===== src/rtl/prog_clock_divider.sv =====
// Multi-channel programmable clock divider with shadowed divisors applied at period wrap.
// Optional DIVIDER_DUTY_EN macro adds a per-channel programmable high time (DUTY_IN).
module prog_clock_divider #(
    parameter int N_CH        = 4,
    parameter int WIDTH       = 16,
    parameter int DEFAULT_DIV = 50_000
) (
    input  logic                    CLK,
    input  logic                    RST,
    input  logic [N_CH-1:0]         EN,
    input  logic [N_CH-1:0]         LOAD,
    input  logic [N_CH*WIDTH-1:0]   DIV_IN,
`ifdef DIVIDER_DUTY_EN
    input  logic [N_CH*WIDTH-1:0]   DUTY_IN,
`endif
    output logic [N_CH-1:0]         CLK_OUT,
    output logic [N_CH-1:0]         TICK,
    output logic [N_CH-1:0]         PENDING
);

    localparam logic [WIDTH-1:0] DEF = WIDTH'(DEFAULT_DIV);
    localparam logic [WIDTH-1:0] ONE = WIDTH'(1);
    localparam logic [WIDTH-1:0] TWO = WIDTH'(2);
`ifdef DIVIDER_DUTY_EN
    localparam logic [WIDTH-1:0] DEF_DUTY = WIDTH'(DEFAULT_DIV / 2);
`endif

    for (genvar i = 0; i < N_CH; i++) begin : g_ch
        logic [WIDTH-1:0] cnt, d, s;
        logic [WIDTH-1:0] cnt_n, d_n, s_n, h_n, din;
        logic             p, p_n, wrap, clk_q, tick_q, clk_n;
`ifdef DIVIDER_DUTY_EN
        logic [WIDTH-1:0] a, ds, a_n, ds_n, dmax, duty;
        assign duty = DUTY_IN[i*WIDTH +: WIDTH];
`endif

        assign din = DIV_IN[i*WIDTH +: WIDTH];

        always_comb begin
            cnt_n = cnt;
            d_n   = d;
            s_n   = s;
            p_n   = p;
            wrap  = EN[i] && (cnt == d - ONE);
`ifdef DIVIDER_DUTY_EN
            a_n   = a;
            ds_n  = ds;
`endif
            if (!EN[i]) begin
                cnt_n = d - ONE;
            end else if (wrap) begin
                cnt_n = '0;
                d_n   = s;
                p_n   = 1'b0;
`ifdef DIVIDER_DUTY_EN
                a_n   = ds;
`endif
            end else begin
                cnt_n = cnt + ONE;
            end
            // A load on the wrap edge still leaves a fresh value pending
            if (LOAD[i]) begin
                s_n = (din < TWO) ? TWO : din;
                p_n = 1'b1;
`ifdef DIVIDER_DUTY_EN
                ds_n = duty;
`endif
            end
`ifdef DIVIDER_DUTY_EN
            dmax = d_n - ONE;
            if (a_n < ONE)       h_n = ONE;
            else if (a_n > dmax) h_n = dmax;
            else                 h_n = a_n;
`else
            h_n = d_n - (d_n >> 1);
`endif
            clk_n = EN[i] && (cnt_n < h_n);
        end

        always_ff @(posedge CLK or posedge RST) begin
            if (RST) begin
                cnt    <= DEF - ONE;
                d      <= DEF;
                s      <= DEF;
                p      <= 1'b0;
                clk_q  <= 1'b0;
                tick_q <= 1'b0;
`ifdef DIVIDER_DUTY_EN
                a      <= DEF_DUTY;
                ds     <= DEF_DUTY;
`endif
            end else begin
                cnt    <= cnt_n;
                d      <= d_n;
                s      <= s_n;
                p      <= p_n;
                clk_q  <= clk_n;
                tick_q <= wrap;
`ifdef DIVIDER_DUTY_EN
                a      <= a_n;
                ds     <= ds_n;
`endif
            end
        end

        assign CLK_OUT[i] = clk_q;
        assign TICK[i]    = tick_q;
        assign PENDING[i] = p;
    end

endmodule


===== config.mk =====
export PLATFORM = asap7
export DESIGN_NAME = prog_clock_divider
export DESIGN_NICKNAME = d
export VERILOG_FILES = /design/src/rtl/prog_clock_divider.sv
export SDC_FILE = /design/constraint.sdc
export NUM_CORES = 1
export LEC_CHECK = 0
export BUFFER_PORTS_ARGS = -buffer_cell BUFx2_ASAP7_75t_R
export CORE_MARGIN = 0.5
export CORE_UTILIZATION = 40
export CORNER = WC
export CTS_CLUSTER_DIAMETER = 25
export DETAILED_ROUTE_END_ITERATION = 16
export HOLD_SLACK_MARGIN = 8.0
export MAX_ROUTING_LAYER = M5
export SKIP_CTS_REPAIR_TIMING = 1
export SLEW_MARGIN = 20
export SYNTH_ARGS = -nofsm -noshare
export SYNTH_HDL_FRONTEND = slang
export SYNTH_SLANG_ARGS = --single-unit

===== constraint.sdc =====
# times in ps, capacitances in fF
create_clock -name CLK -period 4440 [get_ports CLK]
set_input_delay 444 -clock CLK [delete_from_list [all_inputs] [get_ports CLK]]
set_output_delay 444 -clock CLK [all_outputs]
set_load 1 [all_outputs]

==> results of run 1 <==
routing by layer:
| layer | part of all wire | GRT usage | wire length [um] | vias to the layer above |
|---|---|---|---|---|
| M7 | 0 | - | 0 | - |
| M6 | 0 | - | 0 | 0 |
| M5 | 0.016 | 0.0117 | 77 | 0 |
| M4 | 0.066 | 0.0122 | 319 | 83 |
| M3 | 0.51 | 0.179 | 2460 | 702 |
| M2 | 0.41 | 0.217 | 2010 | 9547 |
| M1 | - | - | - | 6333 |
power by group through the flow:
stage | Combinational (W) | Clock, W | Sequential (W)
5_1_grt | 0.0000778 | 0.0000377 | 0.0000547
4_1_cts | 0.0000742 | 0.0000364 | 0.0000540
2_1_floorplan | 0.0000769 | 0 | 0.0000491
6_report | 0.0000747 | 0.0000355 | 0.0000540
3_5_place_dp | 0.0000739 | 0 | 0.0000547
3_3_place_gp | 0.0000735 | 0 | 0.0000545
cell type report:
type	count	area share
clock buffer	19	0.0194
clock inverter	6	0.00227
inverter	146	0.0256
multi-input combinational	1278	0.567
sequential	204	0.301
tap	182	0.0206
tie	204	0.0347
timing repair buffer	95	0.0299
registers in the layout, indices dropped and copies added (netlist names):
register     flops
g_ch.p           4
g_ch.tick_q      4
g_ch.cnt        64
g_ch.clk_q       4
g_ch.s          64
g_ch.d          64
cells in the final DEF, fill, tap and decap left out, types with 55 or more instances in the layout:
cell	count
AND4x1_ASAP7_75t_R	57
OR3x1_ASAP7_75t_R	68
NAND2x1_ASAP7_75t_R	126
AO21x1_ASAP7_75t_R	124
XNOR2x2_ASAP7_75t_R	145
OA21x2_ASAP7_75t_R	126
BUFx2_ASAP7_75t_R	92
OAI21x1_ASAP7_75t_R	55
AND2x2_ASAP7_75t_R	74
DFFASRHQNx1_ASAP7_75t_R	204
AND3x1_ASAP7_75t_R	72
TIEHIx1_ASAP7_75t_R	204
INVx1_ASAP7_75t_R	134
worst max-delay path, cell delays in order:
cell	delay [ps]
BUFx2_ASAP7_75t_R	57
INVx1_ASAP7_75t_R	113
OR4x1_ASAP7_75t_R	82
OR4x1_ASAP7_75t_R	58
OR5x1_ASAP7_75t_R	129
OR2x2_ASAP7_75t_R	107
INVx2_ASAP7_75t_R	104
AO21x1_ASAP7_75t_R	62
AND3x1_ASAP7_75t_R	76
AO21x1_ASAP7_75t_R	46
AND5x1_ASAP7_75t_R	65
XNOR2x2_ASAP7_75t_R	58
OR4x1_ASAP7_75t_R	61
AOI211x1_ASAP7_75t_R	23
OR2x2_ASAP7_75t_R	32
path summary, 6_finish.rpt:
kind                                            end  cells past startpoint  slack, ps
min                        g_ch[0].s[1]$_DFFE_PP0P_                      1         92
min in group asynchronous   g_ch[2].d[13]$_DFF_PP0_                      2        369
max in group asynchronous  g_ch[3].cnt[0]$_DFF_PP1_                      6       3658
min reg2reg                g_ch[0].s[1]$_DFFE_PP0P_                      1         92
max                         g_ch[1].clk_q$_DFF_PP0_                     15       2990
max reg2reg                 g_ch[1].clk_q$_DFF_PP0_                     15       3155
through the flow:
stage	setup slack (ps)	power (W)	cells	hold slack [ps]
2_1_floorplan	2529	0.000126	2006	84.7
3_3_place_gp	2891	0.000128	2107	90.0
3_5_place_dp	2879	0.000129	2107	92.6
4_1_cts	3000	0.000165	2132	92.3
5_1_grt	2958	0.000170	2134	96.6
6_report	2990	0.000164	2134	91.6
kinds of logic (layout without fill, tap and decap cells):
kind of cell,Yosys count,count (layout)
AND/OR/NAND/NOR,583,583
adder cells (fa/ha/maj),12,12
XOR/XNOR,202,202
AO/OA/AOI/OAI,481,481
other,1,204
buffers and inverters,320,266
flip-flops,204,204
==> metrics, run 1 <==
number of buffers created by CTS 15; net total in the final layout 2,018; Post-Syn Area 244 sq um; Post-DP Area 251 sq um; FF+latch count, synth 204; classification of the worst setup path in2reg; final standard cell utilization of the core 0.425; total negative setup slack 0 ps; number of filler instances in the final layout 2,979; switching part of the total power 0.371; Final Wtd Congestion 0.607; Min-Delay Path Class reg2reg; Clock Pin Slew Worst Setup and Hold Paths 20 ps; starting density of the core 0.403; Data required, critical path 4523 ps; register cell area after layout 77.3 sq um; Gate Count Post-Synth 1,803; number of maximum-capacitance violations 0; pin count of the biggest net entering global routing 72; CTS sink cnt 204; slew at the pin closest to its max-slew limit 234 ps; detailed-route via count 16,700; Clock Tree Root BUFx8_ASAP7_75t_R; fraction of the mapped netlist area in compound gates 0.225; Top FF cell, synth DFFASRHQNx1_ASAP7_75t_R; latest clock arrival within the worst-skew pair 119 ps; number of iterations in the first detailed-routing pass 4; wire length after detailed routing 4870 um; xor and xnor fraction of the mapped netlist area 0.133; Seq pwr share 0.329; HPWL after detailed placement 3630 um; average wire length per cell after detail routing 2.28 um; Commonest cells post-synth DFFASRHQNx1_ASAP7_75t_R (204), XNOR2x2_ASAP7_75t_R (145), BUFx2_ASAP7_75t_R (140), INVx1_ASAP7_75t_R (139); VDD IR max 0.276 mV; share of the clock period used by the worst path 0.327; proportion of power drawn by the clock network 0.216; cell types with the largest area share after synthesis DFFASRHQNx1_ASAP7_75t_R (32%), XNOR2x2_ASAP7_75t_R (9.5%), OA21x2_ASAP7_75t_R (5.3%), NAND2x1_ASAP7_75t_R (4.5%), AO21x1_ASAP7_75t_R (4.5%); shortest clock period the worst path allows after layout 1450 ps; category of the worst setup path capture point flop; Clock Skews 10.5 ps; kind of start point of the critical path primary input; Crit Path Max Fanout 23; area of the die 659 sq um; share of flip-flops with an asynchronous set or reset 1.00; diode count 0; Worst Min Path Start g_ch[0].s[1]$_DFFE_PP0P_; Antenna Nets Post-Route 0; Post-Synthesis Mean Instance Area 0.135 sq um; global-route wire length before repair 7680 um; share of synthesized cell area in full adder, half adder and majority cells 0.00647; sequential element share of the synthesized area 0.318; top-area cell type share of the netlist area 0.318; Tot GR Track Use 0.112; ratio of cells with drive above 1 in the final layout 0.329; boundary pin count 86; count of final hold-check violations 0; Pins Over Slew Limit 0; area delta synth->final 5.65%; core footprint 605 sq um; fmax 689 MHz; multi-input logic area 146 sq um; residual overflow from global routing 0; reported net switching power 0.0000609 W; post-synthesis simple-gate area fraction 0.235; number of buffer cells added on primary ports 85; most common cell in the netlist DFFASRHQNx1_ASAP7_75t_R; height of the chip 25.7 um; run status complete, no violations; cell type contributing the most total cell area after synthesis DFFASRHQNx1_ASAP7_75t_R; CTS H-Tree Depth 1; Cell Pwr Density 638 nW/um^2; initial drt markers 341; Arrival @ worst endpoint 1533 ps; largest family of logic cells by synthesized area simple AND/OR/NAND/NOR gates; via count of the first global-routing pass 15,100; share of total power in combinational logic 0.455; setup repair after global routing missed its margin no; number of unique standard cell types used by synthesis 51; launching point of the worst reg2reg path g_ch[1].d[0]$_DFF_PP0_; Max Root-Sink Buffers 3; total setup violations reported at the end of the flow 0; leakage power 2590 nW; horizontal die dimension 25.7 um; DRC 0; finished layout cell area 257 sq um; headroom to the max-slew limit 0.268; CTS tree built; via density per instance 7.81; warning count from the yosys run 1; cell internal power dissipation 0.000101 W; startpoint of the worst setup timing path EN[1]; total number of placement rows 91
Note: power is estimated with default switching activity, not from simulation.
==> run 2, diff against run 1 <==
--- a/config.mk
+++ b/config.mk
@@ -5,6 +5,7 @@
 export SDC_FILE = /design/constraint.sdc
 export NUM_CORES = 1
 export LEC_CHECK = 0
+export ABC_AREA = 1
 export BUFFER_PORTS_ARGS = -buffer_cell BUFx2_ASAP7_75t_R
 export CORE_MARGIN = 0.5
 export CORE_UTILIZATION = 40
==> constraint.sdc (replaced) <==
# times in ps, capacitances in fF
create_clock -name CLK -period 1240 [get_ports CLK]
set_input_delay 124 -clock CLK [delete_from_list [all_inputs] [get_ports CLK]]
set_output_delay 124 -clock CLK [all_outputs]
set_load 1 [all_outputs]
==> run 2 against run 1 <==
Compared with the run above:
- combinational power increased to 18 times the previous value
- sequential share of layout area decreased by 6.7 points
- core utilization increased by 0.86 points
- register-to-register slack worse by 3100 ps
- critical endpoint unchanged
==> metrics, run 2 <==
end of the worst register-to-register path g_ch[1].clk_q$_DFF_PP0_; Post-DP Area 324 sq um (+29%); share of flip-flops with an asynchronous set or reset 1.00 (unchanged); HPWL after detailed placement 5230 um (+44%); number of maximum-capacitance violations 0 (unchanged); fmax 857 MHz; wire length after detailed routing 6240 um (+28%); detailed-route via count 21,200 (+27%); count of final hold-check violations 0 (unchanged); cell type contributing the most total cell area after synthesis DFFASRHQNx1_ASAP7_75t_R; Cell Pwr Density 5020 nW/um^2 (+690%); leakage power 3250 nW (+25%); core footprint 763 sq um (+26%); depth of the worst register-to-register path 25 (+10); Largest regs g_ch.cnt: 64 flops, g_ch.d: 64 flops, g_ch.s: 64 flops; Crit Path Max Fanout 19 (-17%); Arrival @ worst endpoint 1256 ps (-276 ps); average wire length per cell after detail routing 2.01 um (-12%); cell internal power dissipation 0.000772 W (+670%); Post-Syn Area 308 sq um (+27%); residual overflow from global routing 0 (unchanged); number of buffer cells added on primary ports 85 (unchanged); via density per instance 6.84 (-12%); CTS H-Tree Depth 1 (unchanged); CTS sink cnt 204 (unchanged); Antenna Nets Post-Route 0 (unchanged); final standard cell utilization of the core 0.434 (+0.00858); global-route wire length before repair 10,100 um (+31%); net total in the final layout 2,904 (+44%); run status complete, no violations; diode count 0 (unchanged); Seq pwr share 0.129 (-0.200); number of unique standard cell types used by synthesis 37 (-27%); setup slack, reg-to-reg 73 ps (-3082 ps); commonest cells after routing, fill and taps aside INVx1_ASAP7_75t_R (452), NAND2x1_ASAP7_75t_R (336), NOR2x1_ASAP7_75t_R (334); total number of placement rows 102 (+12%); boundary pin count 86 (unchanged); switching part of the total power 0.534 (+0.163); VDD IR max 1.94 mV (+600%); area delta synth->final 7.39%; starting density of the core 0.404 (+0.00146); Gate Count Post-Synth 2,603 (+44%); area of the die 827 sq um (+25%); via count of the first global-routing pass 20,100 (+33%); category of the worst setup path capture point flop; share of the clock period used by the worst path 0.941; classification of the worst setup path reg2reg; Pins Over Slew Limit 0 (unchanged); number of buffers created by CTS 16 (+1); Top FF cell, synth DFFASRHQNx1_ASAP7_75t_R; shortest clock period the worst path allows after layout 1167 ps; Data required, critical path 1329 ps (-3193 ps); kind of start point of the critical path flop; pin count of the biggest net entering global routing 62 (-14%); proportion of power drawn by the clock network 0.082 (-0.134); slew at the pin closest to its max-slew limit 241 ps (+6.34 ps); most common cell in the netlist INVx1_ASAP7_75t_R; CTS tree built; M4 WL post-DR 344 um (+7.8%); total setup violations reported at the end of the flow 0 (unchanged); number of iterations in the first detailed-routing pass 4 (unchanged); commonest non-fill, non-tap cell in the layout INVx1_ASAP7_75t_R; M2 layer wirelength in the final routing 2610 um (+30%); Commonest cells post-synth INVx1_ASAP7_75t_R (453), NAND2x1_ASAP7_75t_R (336), NOR2x1_ASAP7_75t_R (334), OAI21x1_ASAP7_75t_R (240), DFFASRHQNx1_ASAP7_75t_R (204); reported net switching power 0.000887 W (+1400%); Clock Pin Slew Worst Setup and Hold Paths 21 ps (about the same); initial drt markers 370 (+8.5%); share of total power in combinational logic 0.788 (+0.333); sum of M3 wire segment lengths after detailed routing 3190 um (+29%); FF+latch count, synth 204 (unchanged); DRC 0 (unchanged); sequential element share of the synthesized area 0.251 (-0.0666); warning count from the yosys run 1 (unchanged); Min-Delay Path Class in2async; headroom to the max-slew limit 0.248 (-0.0198); Clock Skews 11.2 ps (+0.709 ps); Clock Tree Root BUFx8_ASAP7_75t_R; horizontal die dimension 28.8 um (+12%); post-layout total power 0.00166 W (+910%); height of the chip 28.8 um (+12%); cell types with the largest area share after synthesis DFFASRHQNx1_ASAP7_75t_R (25%), NAND2x1_ASAP7_75t_R (9.5%), NOR2x1_ASAP7_75t_R (9.5%), OAI21x1_ASAP7_75t_R (9.1%), XOR2x2_ASAP7_75t_R (7.6%); total negative setup slack 0 ps (unchanged); worst hold slack after final layout 24.6 ps (-67.0 ps); Max Root-Sink Buffers 3 (unchanged); top-area cell type share of the netlist area 0.251 (-0.0666); ratio of cells with drive above 1 in the final layout 0.170 (-0.160); launching point of the worst reg2reg path g_ch[1].d[0]$_DFF_PP0_; Final Wtd Congestion 0.634 (+4.3%); Tot GR Track Use 0.120 (+0.00755); finished layout cell area 331 sq um (+29%); Post-Synthesis Mean Instance Area 0.118 sq um (-12%); latest clock arrival within the worst-skew pair 124 ps (+5 ps); setup repair after global routing missed its margin no
-- run 2: worst max-delay path by stage --
stage | start | end | slack [ps] | depth (start not counted)
final | g_ch[1].d[0]$_DFF_PP0_ | g_ch[1].clk_q$_DFF_PP0_ | 73 | 25
after CTS | g_ch[1].d[0]$_DFF_PP0_ | g_ch[1].clk_q$_DFF_PP0_ | 56 | 25
after global routing | g_ch[1].d[0]$_DFF_PP0_ | g_ch[1].clk_q$_DFF_PP0_ | 12 | 25
after global placement | g_ch[1].d[0]$_DFF_PP0_ | g_ch[1].clk_q$_DFF_PP0_ | 68 | 25
after floorplan | g_ch[1].d[0]$_DFF_PP0_ | g_ch[1].clk_q$_DFF_PP0_ | 214 | 25
after detailed placement | g_ch[1].d[0]$_DFF_PP0_ | g_ch[1].clk_q$_DFF_PP0_ | 60 | 25
-- run 2: power groups by stage --
| stage | sequential (W) | combinational (W) | clock, W |
|---|---|---|---|
| floorplan | 0.000211 | 0.00120 | 0 |
| global placement | 0.000217 | 0.00130 | 0 |
| detailed placement | 0.000218 | 0.00131 | 0 |
| CTS | 0.000215 | 0.00132 | 0.000140 |
| global route | 0.000218 | 0.00138 | 0.000145 |
| finish | 0.000215 | 0.00131 | 0.000137 |
-- run 2: area by class of cell --
class | count | area, sq um
Clock buffer | 19 | 5.39
Timing Repair Buffer | 106 | 7.81
Fill cell | 4054 | 432
Inverter | 455 | 20.0
Tap cell | 256 | 7.46
Multi-Input combinational cell | 1843 | 203
Sequential cell | 204 | 77.3
Tie cell | 204 | 8.92
Clock inverter | 9 | 0.977
-- run 2: through the flow --
step / setup WS [ps] / cells
2_1_floorplan: 214 / 2806
3_3_place_gp: 67.7 / 3065
3_5_place_dp: 60.1 / 3065
4_1_cts: 55.9 / 3093
5_1_grt: 11.5 / 3096
6_report: 73.0 / 3096
-- run 2: cell families (layout without fill, tap and decap cells) --
kind of cell | count (synthesis) | count (layout) | share of synthesized area
AOI/OAI and AO/OA | 616 | 616 | 0.223
xor gates and xnor gates | 190 | 190 | 0.0989
adders and majority gates | 1 | 1 | 0.000426
buffers and inverters | 555 | 589 | 0.0900
DFF | 204 | 204 | 0.251
other | 1 | 204 | 0.000142
and+or+nand+nor | 1036 | 1036 | 0.337
-- run 2: per-layer routing --
layer | track usage | share of wire | up-vias
M1 | - | - | 8530
M2 | 0.228 | 0.42 | 11900
M3 | 0.195 | 0.51 | 702
M4 | 0.0101 | 0.055 | 79
M5 | 0.0116 | 0.015 | 0
M6 | - | 0 | 0
M7 | - | 0 | -
-- run 2: worst max-delay path: stages, from the launching register on --
cell and delay (ps):
DFFASRHQNx1_ASAP7_75t_R 119, NAND2x2_ASAP7_75t_R 56, NOR2x2_ASAP7_75t_R 45, NAND2x2_ASAP7_75t_R 54, NOR2x1_ASAP7_75t_R 52, INVx2_ASAP7_75t_R 27
NAND2x1_ASAP7_75t_R 21, NAND2x1_ASAP7_75t_R 40, OAI21x1_ASAP7_75t_R 28, NOR2x1_ASAP7_75t_R 29, NAND2x1_ASAP7_75t_R 25, NOR2x2_ASAP7_75t_R 60
NAND2x2_ASAP7_75t_R 25, BUFx3_ASAP7_75t_R 65, NAND2x1_ASAP7_75t_R 43, OAI21x1_ASAP7_75t_R 54, XOR2x2_ASAP7_75t_R 89, NOR2x1_ASAP7_75t_R 29
NAND2x1_ASAP7_75t_R 40, NOR2x1_ASAP7_75t_R 39, NAND2x2_ASAP7_75t_R 32, AO21x1_ASAP7_75t_R 44, AOI21x1_ASAP7_75t_R 18, OAI21x1_ASAP7_75t_R 30
NOR3x1_ASAP7_75t_R 34, AOI21x1_ASAP7_75t_R 20
==> run 3, diff against run 2 <==
--- a/config.mk
+++ b/config.mk
@@ -6,7 +6,7 @@
 export NUM_CORES = 1
 export LEC_CHECK = 0
 export ABC_AREA = 1
-export BUFFER_PORTS_ARGS = -buffer_cell BUFx2_ASAP7_75t_R
+export BUFFER_PORTS_ARGS = -buffer_cell BUFx4_ASAP7_75t_R
 export CORE_MARGIN = 0.5
 export CORE_UTILIZATION = 40
 export CORNER = WC
==> run 3 against run 2 <==
Compared with the run above:
- total power grew 0.24%
- count of clock-buffer cells in the layout grew 4
- sequential share of layout area shrank 0.17 points
- via count shrank 0.60%
- clock skew shrank 1.3 ps
- first-iteration DRC count shrank 3.5%
- largest power group unchanged
- hold slack gained 17 ps
- combinational power is essentially flat
- die area is the same
- highest routed layer unchanged
==> metrics, run 3 (synthesis gave the netlist of run 2 again) <==
run status complete, no violations; number of iterations in the first detailed-routing pass 4 (unchanged); total number of placement rows 102 (unchanged); via density per instance 6.81 (-0.50%); Crit Path Max Fanout 19 (unchanged); initial drt markers 357 (-3.5%); Clock Tree Root BUFx8_ASAP7_75t_R; minimum setup slack in the final design 62.1 ps (-10.9 ps); Arrival @ worst endpoint 1266 ps (+10 ps); shortest clock period the worst path allows after layout 1178 ps (+10.9 ps); end of the worst register-to-register path g_ch[1].clk_q$_DFF_PP0_; CTS tree built; launching point of the worst reg2reg path g_ch[1].d[0]$_DFF_PP0_; depth of the worst register-to-register path 25 (unchanged); classification of the worst setup path reg2reg; latest clock arrival within the worst-skew pair 121 ps (-3 ps); Clock Skews 9.99 ps (-1.25 ps); wire length after detailed routing 6220 um (-0.27%); total setup violations reported at the end of the flow 0 (unchanged); setup repair after global routing missed its margin no; startpoint of the worst setup timing path g_ch[1].d[0]$_DFF_PP0_; diode count 0 (unchanged); category of the worst setup path capture point flop; count of final hold-check violations 0 (unchanged); number of maximum-capacitance violations 0 (unchanged); horizontal die dimension 28.8 um (unchanged); kind of start point of the critical path flop; Final Wtd Congestion 0.636 (+0.30%); area of the die 827 sq um (unchanged); area delta synth->final 8.18%; fmax 849 MHz (-0.93%); CP Capture Point g_ch[1].clk_q$_DFF_PP0_; number of buffers created by CTS 16 (unchanged); via count of the first global-routing pass 20,100 (-0.23%); ratio of cells with drive above 1 in the final layout 0.169 (-0.000878); commonest cells after routing, fill and taps aside INVx1_ASAP7_75t_R (452), NAND2x1_ASAP7_75t_R (336), NOR2x1_ASAP7_75t_R (334); average wire length per cell after detail routing 2.01 um (-0.18%); total negative setup slack 0 ps (unchanged); share of the clock period used by the worst path 0.950 (+0.00879); Cell Pwr Density 5000 nW/um^2 (-0.49%); Largest regs g_ch.cnt: 64 flops, g_ch.d: 64 flops, g_ch.s: 64 flops; headroom to the max-slew limit 0.286 (+0.0381); commonest non-fill, non-tap cell in the layout INVx1_ASAP7_75t_R; VDD IR max 1.72 mV (-11%); setup slack, reg-to-reg 62 ps (-11 ps); boundary pin count 86 (unchanged); Pins Over Slew Limit 0 (unchanged); core footprint 763 sq um (unchanged); Max Root-Sink Buffers 3 (unchanged); starting density of the core 0.404 (unchanged); global-route wire length before repair 10,000 um (-0.53%); number of buffer cells added on primary ports 85 (unchanged); Clock Pin Slew Worst Setup and Hold Paths 24 ps (+3 ps); Min-Delay Path Class in2reg; HPWL after detailed placement 5190 um (-0.83%); leakage power 3320 nW (+2.2%); height of the chip 28.8 um (unchanged); Antenna Nets Post-Route 0 (unchanged); Tot GR Track Use 0.119 (-0.000453); Data required, critical path 1328 ps (about the same); CTS H-Tree Depth 1 (unchanged); slew at the pin closest to its max-slew limit 228 ps (-12.2 ps); Setup Slack @ Placement 63.8 ps (+3.71 ps); CTS sink cnt 204 (unchanged); detailed-route via count 21,000 (-0.60%); pin count of the biggest net entering global routing 74 (+19%); residual overflow from global routing 0 (unchanged); DRC 0 (unchanged); net total in the final layout 2,902 (-0.069%)
==> run 3: layer usage <==
| metal | routed length, um | up-vias | global-route usage |
|---|---|---|---|
| M2 | 2590 | 11700 | 0.223 |
| M6 | 0 | 0 | - |
| M5 | 100 | 0 | 0.0121 |
| M1 | - | 8526 | - |
| M4 | 335 | 85 | 0.0101 |
| M3 | 3200 | 704 | 0.197 |
| M7 | 0 | - | - |
==> run 3: how the worst min path moves through the flow <==
stage / end / cells after the start / from / slack [ps]
3_5_place_dp: g_ch[1].s[0]$_DFFE_PP0P_ / 1 / g_ch[1].s[0]$_DFFE_PP0P_ / 89
4_1_cts: g_ch[3].s[12]$_DFFE_PP0P_ / 2 / DIV_IN[60] / 35
2_1_floorplan: g_ch[1].s[0]$_DFFE_PP0P_ / 1 / g_ch[1].s[0]$_DFFE_PP0P_ / 78
5_1_grt: g_ch[2].s[10]$_DFFE_PP0P_ / 2 / DIV_IN[42] / 34
6_report: g_ch[2].s[3]$_DFFE_PP0P_ / 2 / DIV_IN[35] / 42
3_3_place_gp: g_ch[1].s[0]$_DFFE_PP0P_ / 1 / g_ch[1].s[0]$_DFFE_PP0P_ / 89
==> run 3: where the power goes <==
part | leakage [nW] | internal (W) | switching, W
combinational | 2730 | 0.000524 | 0.000785
clock | 131 | 0.0000786 | 0.0000600
sequential | 457 | 0.000175 | 0.0000393
==> run 3: per-stage QoR <==
| stage | utilization | instance area (sq um) | total power, W | std cells | hold WS (ps) |
|---|---|---|---|---|---|
| 6_report | 0.437 | 333 | 0.00167 | 3093 | 41.9 |
| 5_1_grt | 0.437 | 333 | 0.00175 | 3093 | 34.0 |
| 4_1_cts | 0.437 | 333 | 0.00168 | 3091 | 35.3 |
| 3_5_place_dp | 0.428 | 327 | 0.00153 | 3064 | 89.5 |
| 3_3_place_gp | 0.428 | 327 | 0.00152 | 3064 | 89.4 |
| 2_1_floorplan | - | 317 | 0.00141 | 2806 | 78.1 |
==> run 3: final cells by class <==
cell class / instances / area [sq um]
timing repair buffer: 104 / 10.4
clock buffer: 23 / 5.92
tap: 256 / 7.46
fill: 3997 / 429
tie: 204 / 8.92
sequential: 204 / 77.3
clock inverter: 4 / 0.335
multi-input combinational: 1843 / 203
inverter: 455 / 20.0
==> run 3: critical path: stages (launching register included) <==
cell	delay (ps)
DFFASRHQNx1_ASAP7_75t_R	130
NAND2x2_ASAP7_75t_R	59
NOR2x2_ASAP7_75t_R	46
NAND2x2_ASAP7_75t_R	55
NOR2x1_ASAP7_75t_R	52
INVx2_ASAP7_75t_R	26
NAND2x1_ASAP7_75t_R	22
NAND2x1_ASAP7_75t_R	37
OAI21x1_ASAP7_75t_R	28
NOR2x1_ASAP7_75t_R	30
NAND2x1_ASAP7_75t_R	26
NOR2x2_ASAP7_75t_R	59
NAND2x2_ASAP7_75t_R	25
BUFx3_ASAP7_75t_R	63
NAND2x1_ASAP7_75t_R	45
OAI21x1_ASAP7_75t_R	54
XOR2x2_ASAP7_75t_R	88
NOR2x1_ASAP7_75t_R	29
NAND2x1_ASAP7_75t_R	38
NOR2x1_ASAP7_75t_R	38
NAND2x2_ASAP7_75t_R	33
AO21x1_ASAP7_75t_R	44
AOI21x1_ASAP7_75t_R	18
OAI21x1_ASAP7_75t_R	31
NOR3x1_ASAP7_75t_R	32
AOI21x1_ASAP7_75t_R	21
